### config.mk
export PLATFORM = asap7
export DESIGN_NAME = vga_fb_reader
export DESIGN_NICKNAME = d
export VERILOG_FILES = /design/src/rtl/vga_fb_reader.sv
export SDC_FILE = /design/constraint.sdc
export NUM_CORES = 1
export LEC_CHECK = 0
export ABC_AREA = 1
export BUFFER_PORTS_ARGS = -buffer_cell BUFx2_ASAP7_75t_R
export CAP_MARGIN = 20
export CORE_MARGIN = 1
export CORE_UTILIZATION = 25
export CORNER = BC
export CTS_CLUSTER_SIZE = 25
export DETAILED_ROUTE_END_ITERATION = 7
export PLACE_DENSITY = 0.4
export SLEW_MARGIN = 30
export SYNTH_ARGS = -nofsm -noshare
export SYNTH_HDL_FRONTEND = slang
export SYNTH_SLANG_ARGS = --single-unit
export TNS_END_PERCENT = 20
### constraint.sdc
# times in ps, capacitances in fF
create_clock -name clk -period 340 [get_ports clk]
set_input_delay 34 -clock clk [delete_from_list [all_inputs] [get_ports clk]]
set_output_delay 34 -clock clk [all_outputs]
set_load 10 [all_outputs]
### src/rtl/vga_fb_reader.sv
`default_nettype none
// ============================================================================
// Module      : vga_fb_reader
// Description : Scan-out engine for a 320x240 RGB565 frame buffer. Generates
//               640x480@60 VGA timing from the system clock, addresses the
//               buffer with 2x2 pixel doubling, converts RGB565 to 12-bit
//               VGA colour and keeps sync/active aligned with that colour.
// Revision    : 1.0 - initial release
// ============================================================================
module vga_fb_reader #(
  parameter int CLK_DIV  = 4,
  parameter int H_ACTIVE = 640,
  parameter int H_FP     = 16,
  parameter int H_SYNC   = 96,
  parameter int H_BP     = 48,
  parameter int V_ACTIVE = 480,
  parameter int V_FP     = 10,
  parameter int V_SYNC   = 2,
  parameter int V_BP     = 33,
  parameter int FB_W     = 320
) (
  input  logic        clk,
  input  logic        rst_n,
  output logic [16:0] read_addr,
  input  logic [15:0] fb_pixel,
  output logic [3:0]  vga_r,
  output logic [3:0]  vga_g,
  output logic [3:0]  vga_b,
  output logic        hsync,
  output logic        vsync,
  output logic        active,
  output logic        frame_start
);

  localparam int H_TOTAL = H_ACTIVE + H_FP + H_SYNC + H_BP;
  localparam int V_TOTAL = V_ACTIVE + V_FP + V_SYNC + V_BP;

  // Widths leave room for the exclusive end-of-sync bounds.
  localparam int TW = $clog2(CLK_DIV);
  localparam int HW = $clog2(H_TOTAL + 1);
  localparam int VW = $clog2(V_TOTAL + 1);

  localparam logic [TW-1:0] TICK_LAST = TW'(CLK_DIV - 1);
  localparam logic [HW-1:0] H_LAST    = HW'(H_TOTAL - 1);
  localparam logic [VW-1:0] V_LAST    = VW'(V_TOTAL - 1);
  localparam logic [HW-1:0] H_ACT     = HW'(H_ACTIVE);
  localparam logic [VW-1:0] V_ACT     = VW'(V_ACTIVE);
  localparam logic [HW-1:0] HS_START  = HW'(H_ACTIVE + H_FP);
  localparam logic [HW-1:0] HS_END    = HW'(H_ACTIVE + H_FP + H_SYNC);
  localparam logic [VW-1:0] VS_START  = VW'(V_ACTIVE + V_FP);
  localparam logic [VW-1:0] VS_END    = VW'(V_ACTIVE + V_FP + V_SYNC);
  localparam logic [16:0]   ROW_STEP  = 17'(FB_W);

  logic [TW-1:0] r_tick;
  logic [HW-1:0] r_h;
  logic [VW-1:0] r_v;
  // Buffer address of column 0 on the current line: (v>>1)*FB_W.
  logic [16:0]   r_row_base;

  logic          w_period_end;
  logic          w_h_wrap;
  logic          w_v_wrap;
  logic [HW-1:0] w_h_next;
  logic [VW-1:0] w_v_next;
  logic [16:0]   w_row_base_next;
  logic          w_next_active;
  logic [16:0]   w_next_addr;
  logic          w_cur_active;
  logic          w_cur_hsync;
  logic          w_cur_vsync;
  logic          w_unused_bits;

  // Low-order colour bits are dropped by the 565 -> 444 conversion.
  assign w_unused_bits = ^{fb_pixel[11], fb_pixel[6:5], fb_pixel[0]};

  assign w_period_end = (r_tick == TICK_LAST);
  assign w_h_wrap     = (r_h == H_LAST);
  assign w_v_wrap     = (r_v == V_LAST);

  // Position and row base that the counters take at the next period boundary.
  always_comb begin
    w_h_next        = r_h;
    w_v_next        = r_v;
    w_row_base_next = r_row_base;
    if (w_h_wrap) begin
      w_h_next = '0;
      if (w_v_wrap) begin
        w_v_next        = '0;
        w_row_base_next = '0;
      end else begin
        w_v_next = r_v + 1'b1;
        // Leaving an odd line moves to the next stored row.
        if (r_v[0]) begin
          w_row_base_next = r_row_base + ROW_STEP;
        end
      end
    end else begin
      w_h_next = r_h + 1'b1;
    end
  end

  // Address for the upcoming pixel period; zero throughout blanking.
  always_comb begin
    w_next_active = (w_h_next < H_ACT) && (w_v_next < V_ACT);
    w_next_addr   = '0;
    if (w_next_active) begin
      w_next_addr = w_row_base_next + 17'(w_h_next >> 1);
    end
  end

  // Decode of the period currently being scanned.
  always_comb begin
    w_cur_active = (r_h < H_ACT) && (r_v < V_ACT);
    w_cur_hsync  = !((r_h >= HS_START) && (r_h < HS_END));
    w_cur_vsync  = !((r_v >= VS_START) && (r_v < VS_END));
  end

  // Pixel tick, raster counters and registered read address.
  always_ff @(posedge clk) begin
    if (!rst_n) begin
      r_tick     <= '0;
      r_h        <= '0;
      r_v        <= '0;
      r_row_base <= '0;
      read_addr  <= '0;
    end else begin
      r_tick <= w_period_end ? '0 : r_tick + 1'b1;
      if (w_period_end) begin
        r_h        <= w_h_next;
        r_v        <= w_v_next;
        r_row_base <= w_row_base_next;
        read_addr  <= w_next_addr;
      end
    end
  end

  // Output stage: colour of the ending period plus its sync/active, loaded together.
  always_ff @(posedge clk) begin
    if (!rst_n) begin
      vga_r  <= '0;
      vga_g  <= '0;
      vga_b  <= '0;
      hsync  <= 1'b1;
      vsync  <= 1'b1;
      active <= 1'b0;
    end else if (w_period_end) begin
      vga_r  <= w_cur_active ? fb_pixel[15:12] : 4'h0;
      vga_g  <= w_cur_active ? fb_pixel[10:7]  : 4'h0;
      vga_b  <= w_cur_active ? fb_pixel[4:1]   : 4'h0;
      hsync  <= w_cur_hsync;
      vsync  <= w_cur_vsync;
      active <= w_cur_active;
    end
  end

  // One-clock pulse on the wrap into the first pixel of a new frame.
  always_ff @(posedge clk) begin
    if (!rst_n) begin
      frame_start <= 1'b0;
    end else begin
      frame_start <= w_period_end && w_h_wrap && w_v_wrap;
    end
  end

endmodule
`default_nettype wire

After elaboration in Yosys (flattened, before gate mapping) --
Cells that the tools add are included.
Word-level totals: output and inout port bits 33, bits of input ports 18, register bits 72, word-level logic and storage cells 48
Cells by class: magnitude comparators 8, reduce and logical (&&, ||, !) cells 9, add/subtract/negate cells 5, equal/unequal tests 3, multiplexer cells 10, bitwise operators 1
Operators by type and width (number):
- $mux W17 | 4
- $lt A10 B10 Y1 const B | 3
- $lt A10 B9 Y1 const B | 3
- $mux W10 | 3
- $add A10 B1 Y10 const B | 2
- $eq A10 B10 Y1 const B | 2
- $add A17 B9 Y17 | 1
- $add A17 B9 Y17 const B | 1
- $mux W4 | 3
- $ge A10 B10 Y1 const B | 1
- $ge A10 B9 Y1 const B | 1
- $logic_and A1 B1 Y1 | 6
- $add A2 B1 Y2 const B | 1
- $eq A2 B2 Y1 const B | 1
- $logic_not A1 Y1 | 2
- $reduce_or A2 Y1 | 1
- $not A1 Y1 | 1

Logic depth before layout (Yosys ltp) --
Gate-level depths: netlist of the first run.
depth after elaboration 6, gate-level depth with buffers 18, mapped depth without buffers 17

Worst setup path after synthesis of the first run --
Ideal clock, no wire load.
kind reg-to-reg, start point reg r_h[8], end point reg read_addr[12], setup time 15.1 ps, required time 324.9 ps, stages on the path, launching flop included 18, slack 24.5 ps, buffers on the path 0, clock period less this slack 315.5 ps, arrival 300.4 ps, path through DFFHQNx1 NOR2x2 INVx3 NOR3x2 NAND2x2 OAI21x1 NOR2x1 INVx1 FAx1 INVx1 NOR2x1 OAI21x1 NOR3x1 NAND2x2 AOI21x1 INVx2 NAND2x1 OAI21x1
Between the ends: word-level cells in the longest chain between the ends 5, elaborated cells between the ends (all ways) 10, those cells by class add/sub: 2; order compare: 2; eq/ne: 1; mux: 4; reduce/logical: 1
RTL lines:
- start: declaration | RTL line 55 | logic [HW-1:0] r_h;
- start signal: assignment | RTL line 129 | r_h <= w_h_next;
- branches (longest 4 deep; another with $add A17 B9 Y17)
- $mux W17 (*) | RTL line 106 | if (w_next_active) begin
- end signal: assignment | RTL line 132 | read_addr <= w_next_addr;
- end: declaration | RTL line 24 | output logic [16:0] read_addr,
Every way passes the cells marked *. A chain may end at the register's enable or synchronous reset.

Final worst setup path of the first run --
start point reg r_h[1], end point reg read_addr[14]
The elaborated chain is that of the path after synthesis.

==> summary.md, run 1 <==
| Metric | Value |
|---|---|
| Placed cell area | `76.3 sq um` |
| Peak VDD IR | `3.52 mV` |
| Hold depth | `3` |
| Multi-input gate area | `42.2 sq um` |
| Final setup vio count | `0` |
| CP max stage delay | `52 ps` |
| Post-route cell area | `between 70 and 80 sq um` |
| Hold_ws | `5.24 ps` |
| WP data arrival | `361 ps` |
| Slew @ Worst Pin | `approximately 100 ps` |
| Top delay family on crit path | `simple AND/OR/NAND/NOR gates` |
| Crit Reg-Reg Endpoint | `read_addr[14]` |
| Worst path most repeated cell | `NAND2x2` |
| Synth area leaders | `DFFHQNx1, NAND2x1, NOR2x1, OAI21x1, INVx1` |
| Longest Clk Path Bufs | `2` |
| Largest net degree at the start of global routing | `25` |
| Synthesis Warnings | `1` |
| Reg2reg path depth | `16` |
| Clock sink total | `72` |
| Critical path class | `reg2reg` |
| Setup TNS | `0 ps` |
| RSZ-0062 raised after global routing | `false` |
| Sequential standard cell area | `21.0 sq um` |
| GRT overflow | `0` |
| TritonCTS clock tree | `done` |
| Post-CTS Setup Bufs | `0` |
| Die Y | `18.7 um` |
| Share of layout cells above drive strength 1 | `0.254` |
| Final net count | `about 660` |
| Setup slack, reg-to-reg | `19 ps` |
| Vias in the first global route | `about 4600` |
| Starting DRC count in detailed routing | `67` |
| Wl on M2 | `between 600 and 700 um` |
| Min-delay src | `fb_pixel[13]` |
| Share of Yosys cell area claimed by the top area cell type | `0.302` |
| Synth Instances | `577` |
| Syn avg cell area | `0.120 sq um` |
| WP buf/inv | `2` |
| ANT cells | `0` |
| Crit start category | `register` |
| Min cycle time layout | `321 ps` |
| First-pass GRT wire length | `2360 um` |
| Vias post-DR | `between 4000 and 5000` |
| CP endpoint kind | `register` |
| Clk_skew | `3.08 ps` |
| Antenna violation net count after detailed routing | `0` |
| DR WL M3 | `729 um` |
| Die X | `18.7 um` |
| H-tree levels | `3` |
| Max_cap viols | `0` |
| # placed instances | `about 740` |
| Root buf cell | `BUFx4` |
| Worst Hold Class | `in2reg` |
| Critical Path Stages | `16` |
| Yosys top cell by area | `DFFHQNx1` |
| Power density cells | `7930 mW/mm^2` |
| Relative slew slack | `0.674` |
| Routability cong. | `between 0.5 and 0.6` |
| Drc violations | `0` |
| WL M4 | `~70 um` |
| TritonCTS buffer count | `9` |
| Worst path slowest cell | `DFFHQNx1` |
| Status | `complete, no violations` |
| Most frequent cells in the layout | `INVx1, DFFHQNx1, NAND2x1` |
| Post-DP HPWL | `1170 um` |
| Part of the Yosys area used for sequential elements | `0.302` |
| Fin cells | `771` |
| Library cells used by synthesis | `38` |
| Row count | `61` |
| Gr usage total | `0.0543` |
| Period utilisation layout | `0.943` |
| Mapped Area | `69.4 sq um` |
| I/O pin count | `51` |
| IO buf count | `46` |
| Worst skew pair latency | `a little under 50 ps` |
| Most common cell after layout, fill and taps aside | `INVx1` |
| Die ar. | `348 sq um` |
| Start of the worst register-to-register path | `r_h[1]` |
| Highest Signal Layer | `M5` |
| Final hold violations | `0` |
| Core area | `274 sq um` |
| Layout area overhead | `14.0%` |
| Critical path required time | `about 380 ps` |
| Initial core utilization | `0.254` |
| WL final | `1490 um` |
| Reg clk slew, reported paths | `23 ps` |
| 1st-pass router iterations | `4` |
| WL per Instance | `between 1.5 and 2 um` |
| Syn_nets | `596` |
| Worst Path Max Fanout | `6` |
| Final Max Tran Viols | `0` |
| Via density per instance | `roughly 6.0` |
| Cells along the critical path | `NOR2x2 > NAND2x2 > NOR2x2 > NAND2x2 > BUFx3 > NOR2x2 > NAND2x2 > NAND2x1 > INVx1 > NOR2x1 > OAI21x1 > NOR2x1 > NAND2x2 > AOI21x1 > AND2x2 > OAI21x1` |
| Top_reg_cell synth | `DFFHQNx1` |
| Fin util | `0.289` |
| Lkg Pwr | `49.4 nW` |
| FILL cells | `1304` |
| Fmax | `3.12 GHz` |
| Hold endpoint | `vga_r[1]` |
| Async set-reset flop share out of synthesis | `0` |
| Flops & latches, synth | `72` |
-- sequential cells by signal (all words and copies together), names as in the netlist --
signal	cells
r_row_base	17
read_addr	17
r_h	10
r_v	10
vga_b	4
vga_g	4
vga_r	4
r_tick	2
active	1
frame_start	1
hsync	1
vsync	1
-- per-layer routing --
metal | vias up | GRT usage
M2 | 2510 | 0.124
M6 | 0 | 0
M4 | 28 | 0.0155
M3 | 134 | 0.112
M1 | 1986 | -
M5 | 0 | 0.0128
M7 | - | 0
-- through the flow --
| stage | setup WS, ps | power (mW) |
|---|---|---|
| after floorplan | 24.5 | 0.364 |
| after global placement | 17.5 | 0.373 |
| after detailed placement | 17.0 | 0.373 |
| after CTS | 19.0 | 0.637 |
| after global routing | 2.53 | 0.647 |
| final | 19.3 | 0.628 |
-- layout make-up --
type	count	area share
Tap cell	122	0.0449
Clock inverter	5	0.00534
Multi-Input combinational cell	378	0.532
Inverter	112	0.0644
Timing Repair Buffer	71	0.0678
Sequential cell	72	0.265
Clock buffer	11	0.0201
-- cell usage after synthesis (all sizes together) (2+ instances only) --
| master | count |
|---|---|
| NAND3 | 13 |
| OAI21 | 44 |
| XNOR2 | 3 |
| OAI22 | 6 |
| INV | 112 |
| AO21 | 18 |
| OR4 | 2 |
| OA21 | 2 |
| AND3 | 12 |
| DFFHQN | 72 |
| OA211 | 2 |
| AO22 | 19 |
| XOR2 | 16 |
| AOI21 | 27 |
| BUF | 15 |
| NAND2 | 77 |
| AND4 | 3 |
| NOR2 | 78 |
| NOR3 | 12 |
| AO32 | 16 |
| AND2 | 21 |
-- cell families after synthesis --
| logic type | synth area share |
|---|---|
| xor+xnor | 0.0441 |
| simple gates | 0.329 |
| fa+ha+maj | 0.00483 |
| flops | 0.302 |
| buf+inv | 0.0907 |
| compound gates | 0.229 |
-- how the worst max path moves through the flow --
| stage | slack (ps) | endpoint | start |
|---|---|---|---|
| final | 19 | read_addr[14] | r_h[1] |
| after global placement | 17 | read_addr[14] | r_h[1] |
| after floorplan | 25 | read_addr[12] | r_h[8] |
| after global routing | 3 | read_addr[12] | r_h[1] |
| after CTS | 19 | read_addr[14] | r_h[1] |
| after detailed placement | 17 | read_addr[14] | r_h[1] |
-- where the power goes --
group | switching, mW | internal, mW | leakage [nW]
sequential | 0.00182 | 0.322 | 11.8
clock | 0.134 | 0.131 | 1.68
combinational | 0.0262 | 0.0124 | 35.9
total | 0.162 | 0.466 | 49.4
-- worst reg2reg max path: stages, from the launching register on --
cell and delay, ps:
DFFHQNx1 52, NOR2x2 20, NAND2x2 15, NOR2x2 18
NAND2x2 23, BUFx3 23, NOR2x2 18, NAND2x2 16
NAND2x1 12, INVx1 9, NOR2x1 17, OAI21x1 15
NOR2x1 15, NAND2x2 16, AOI21x1 15, AND2x2 20
OAI21x1 8
-- timing repair --
action                    4_1_cts  5_1_grt
hold buffers                   12        0
hold endpoints to repair       12        0
resized for setup               0        0
Note: power is estimated with default switching activity, not from simulation.
==> run 2, diff against run 1 <==
Settings changed: CTS_BUF_LIST set to BUFx8_ASAP7_75t_R, MAX_ROUTING_LAYER set to M5.
Clock period 340 ps to 380 ps, I/O delays scaled along.
==> summary.md, run 2 (same netlist as run 1, synthesis figures left out) <==
| Metric | Value |
|---|---|
| Status | `complete, no violations` |
| Share of layout cells above drive strength 1 | `0.229` |
| Worst skew pair latency | `42 ps` |
| Max_cap viols | `0` |
| Critical path required time | `414 ps` |
| WP buf/inv | `4` |
| IO buf count | `46` |
| Fin cells | `750` |
| CP endpoint kind | `register` |
| Min cycle time layout | `between 300 and 400 ps` |
| Row count | `61` |
| Clk_skew | `2.42 ps` |
| First-pass GRT wire length | `2340 um` |
| Post-CTS Resized | `0` |
| RSZ-0062 raised after global routing | `false` |
| Via density per instance | `6.16` |
| Initial core utilization | `0.254` |
| Slew @ Worst Pin | `103 ps` |
| I/O pin count | `51` |
| Die X | `18.7 um` |
| Final setup vio count | `0` |
| Hold_ws | `between 4 and 5 ps` |
| H-tree levels | `3` |
| Die Y | `~19 um` |
| Worst path most repeated cell | `OAI21x1` |
| Most frequent cells in the layout | `INVx1, DFFHQNx1, NAND2x1` |
| Drc violations | `0` |
| Post-CTS Setup Bufs | `0` |
| WL per Instance | `1.97 um` |
| Starting DRC count in detailed routing | `47` |
| Longest Clk Path Bufs | `2` |
| P_int | `0.419 mW` |
| Root buf cell | `BUFx8` |
| TritonCTS clock tree | `done` |
| Antenna violation net count after detailed routing | `0` |
| Worst Path Max Fanout | `7` |
| Power after layout | `0.575 mW` |
| Psw | `0.156 mW` |
| Sequential standard cell area | `~21 sq um` |
| Post-route cell area | `~80 sq um` |
| Core area | `between 200 and 300 sq um` |
| Vias in the first global route | `4600` |
| Share of total power in combinational logic | `0.054` |
| Worst Slack Setup Final | `approximately 40 ps` |
| Fin util | `0.285` |
| Biggest regs | `r_row_base (17), read_addr (17)` |
| GRT overflow | `0` |
| Lkg Pwr | `47.9 nW` |
| Reg clk slew, reported paths | `roughly 17 ps` |
| Placed cell area | `75.5 sq um` |
| Final hold violations | `0` |
| Top delay family on crit path | `simple AND/OR/NAND/NOR gates` |
| Clock sink total | `72` |
| Cells along the critical path | `NOR2x2 > INVx3 > NOR3x2 > NAND2x2 > OAI21x1 > NOR2x1 > INVx1 > FAx1 > INVx1 > NOR2x1 > OAI21x1 > NOR3x1 > NAND2x2 > AOI21x1 > INVx2 > NAND2x1 > OAI21x1` |
| Layout area overhead | `12.3%` |
| Hold buffers post-CTS | `0` |
| Sw Share | `0.271` |
| Gr usage total | `0.0700` |
| Setup slack, reg-to-reg | `40 ps` |
| 1st-pass router iterations | `4` |
| Die ar. | `between 300 and 400 sq um` |
| Routability cong. | `0.586` |
| Most common cell after layout, fill and taps aside | `INVx1` |
| Post-DP HPWL | `1150 um` |
| Worst slack, placed | `33.7 ps` |
| TritonCTS buffer count | `9` |
| Crit start category | `register` |
| Final Max Tran Viols | `0` |
| Final net count | `around 640` |
| Multi-input gate area | `roughly 42 sq um` |
| Worst path slowest cell | `DFFHQNx1` |
| Largest net degree at the start of global routing | `26` |
| Vias post-DR | `4620` |
| Worst Hold Class | `in2reg` |
| FILL cells | `1293` |
| Sequential share of power | `0.507` |
| ANT cells | `0` |
| Fmax | `2.94 GHz` |
| # placed instances | `734` |
| Period utilisation layout | `0.894` |
| CP max stage delay | `56 ps` |
| WL final | `1470 um` |
| Relative slew slack | `0.678` |
| Critical path class | `reg2reg` |
| Setup TNS | `0 ps` |
| WP data arrival | `374 ps` |
| Clock Power Share | `0.438` |
| Power density cells | `7380 mW/mm^2` |
| Peak VDD IR | `3.12 mV` |
[run 2: changes by cell type in the layout (fill, tap and decap cells not counted), sizes merged]
cell     delta
BUF        -23
INV         +1
CKINVDC     +1
[run 2: power by group through the flow]
| stage | clock network, mW | registers (mW) | logic [mW] |
|---|---|---|---|
| 2_1_floorplan | 0 | 0.301 | 0.0242 |
| 3_3_place_gp | 0 | 0.302 | 0.0316 |
| 3_5_place_dp | 0 | 0.302 | 0.0318 |
| 4_1_cts | 0.259 | 0.292 | 0.0320 |
| 5_1_grt | 0.267 | 0.292 | 0.0328 |
| 6_report | 0.252 | 0.292 | 0.0312 |
[run 2: path summary, 6_finish.rpt]
check | start | to | cells past startpoint
worst min register to register | vsync | vsync | 1
worst max-delay path | r_h[8] | read_addr[12] | 17
worst min-delay path | fb_pixel[13] | vga_r[1] | 2
worst max register to register | r_h[8] | read_addr[12] | 17
[run 2: worst register-to-register path: cells and delay by family (launching register included)]
| kind | cells | stage delay (ps) |
|---|---|---|
| compound gates | 4 | 61 |
| fa+ha+maj | 1 | 23 |
| buf+inv | 4 | 55 |
| flops | 1 | 56 |
| simple gates | 8 | 138 |
[run 2: final cells by class]
cell class | instances | area share
sequential | 72 | 0.269
clock buffer | 9 | 0.0202
tap | 122 | 0.0456
clock inverter | 7 | 0.0112
multi-input combinational | 378 | 0.541
inverter | 112 | 0.0655
timing repair buffer | 50 | 0.0475
[run 2: metal layers]
metal	track usage	wire length [um]
M5	0.0108	25
M2	0.124	669
M6	-	0
M4	0.0168	63
M3	0.109	716
M7	-	0
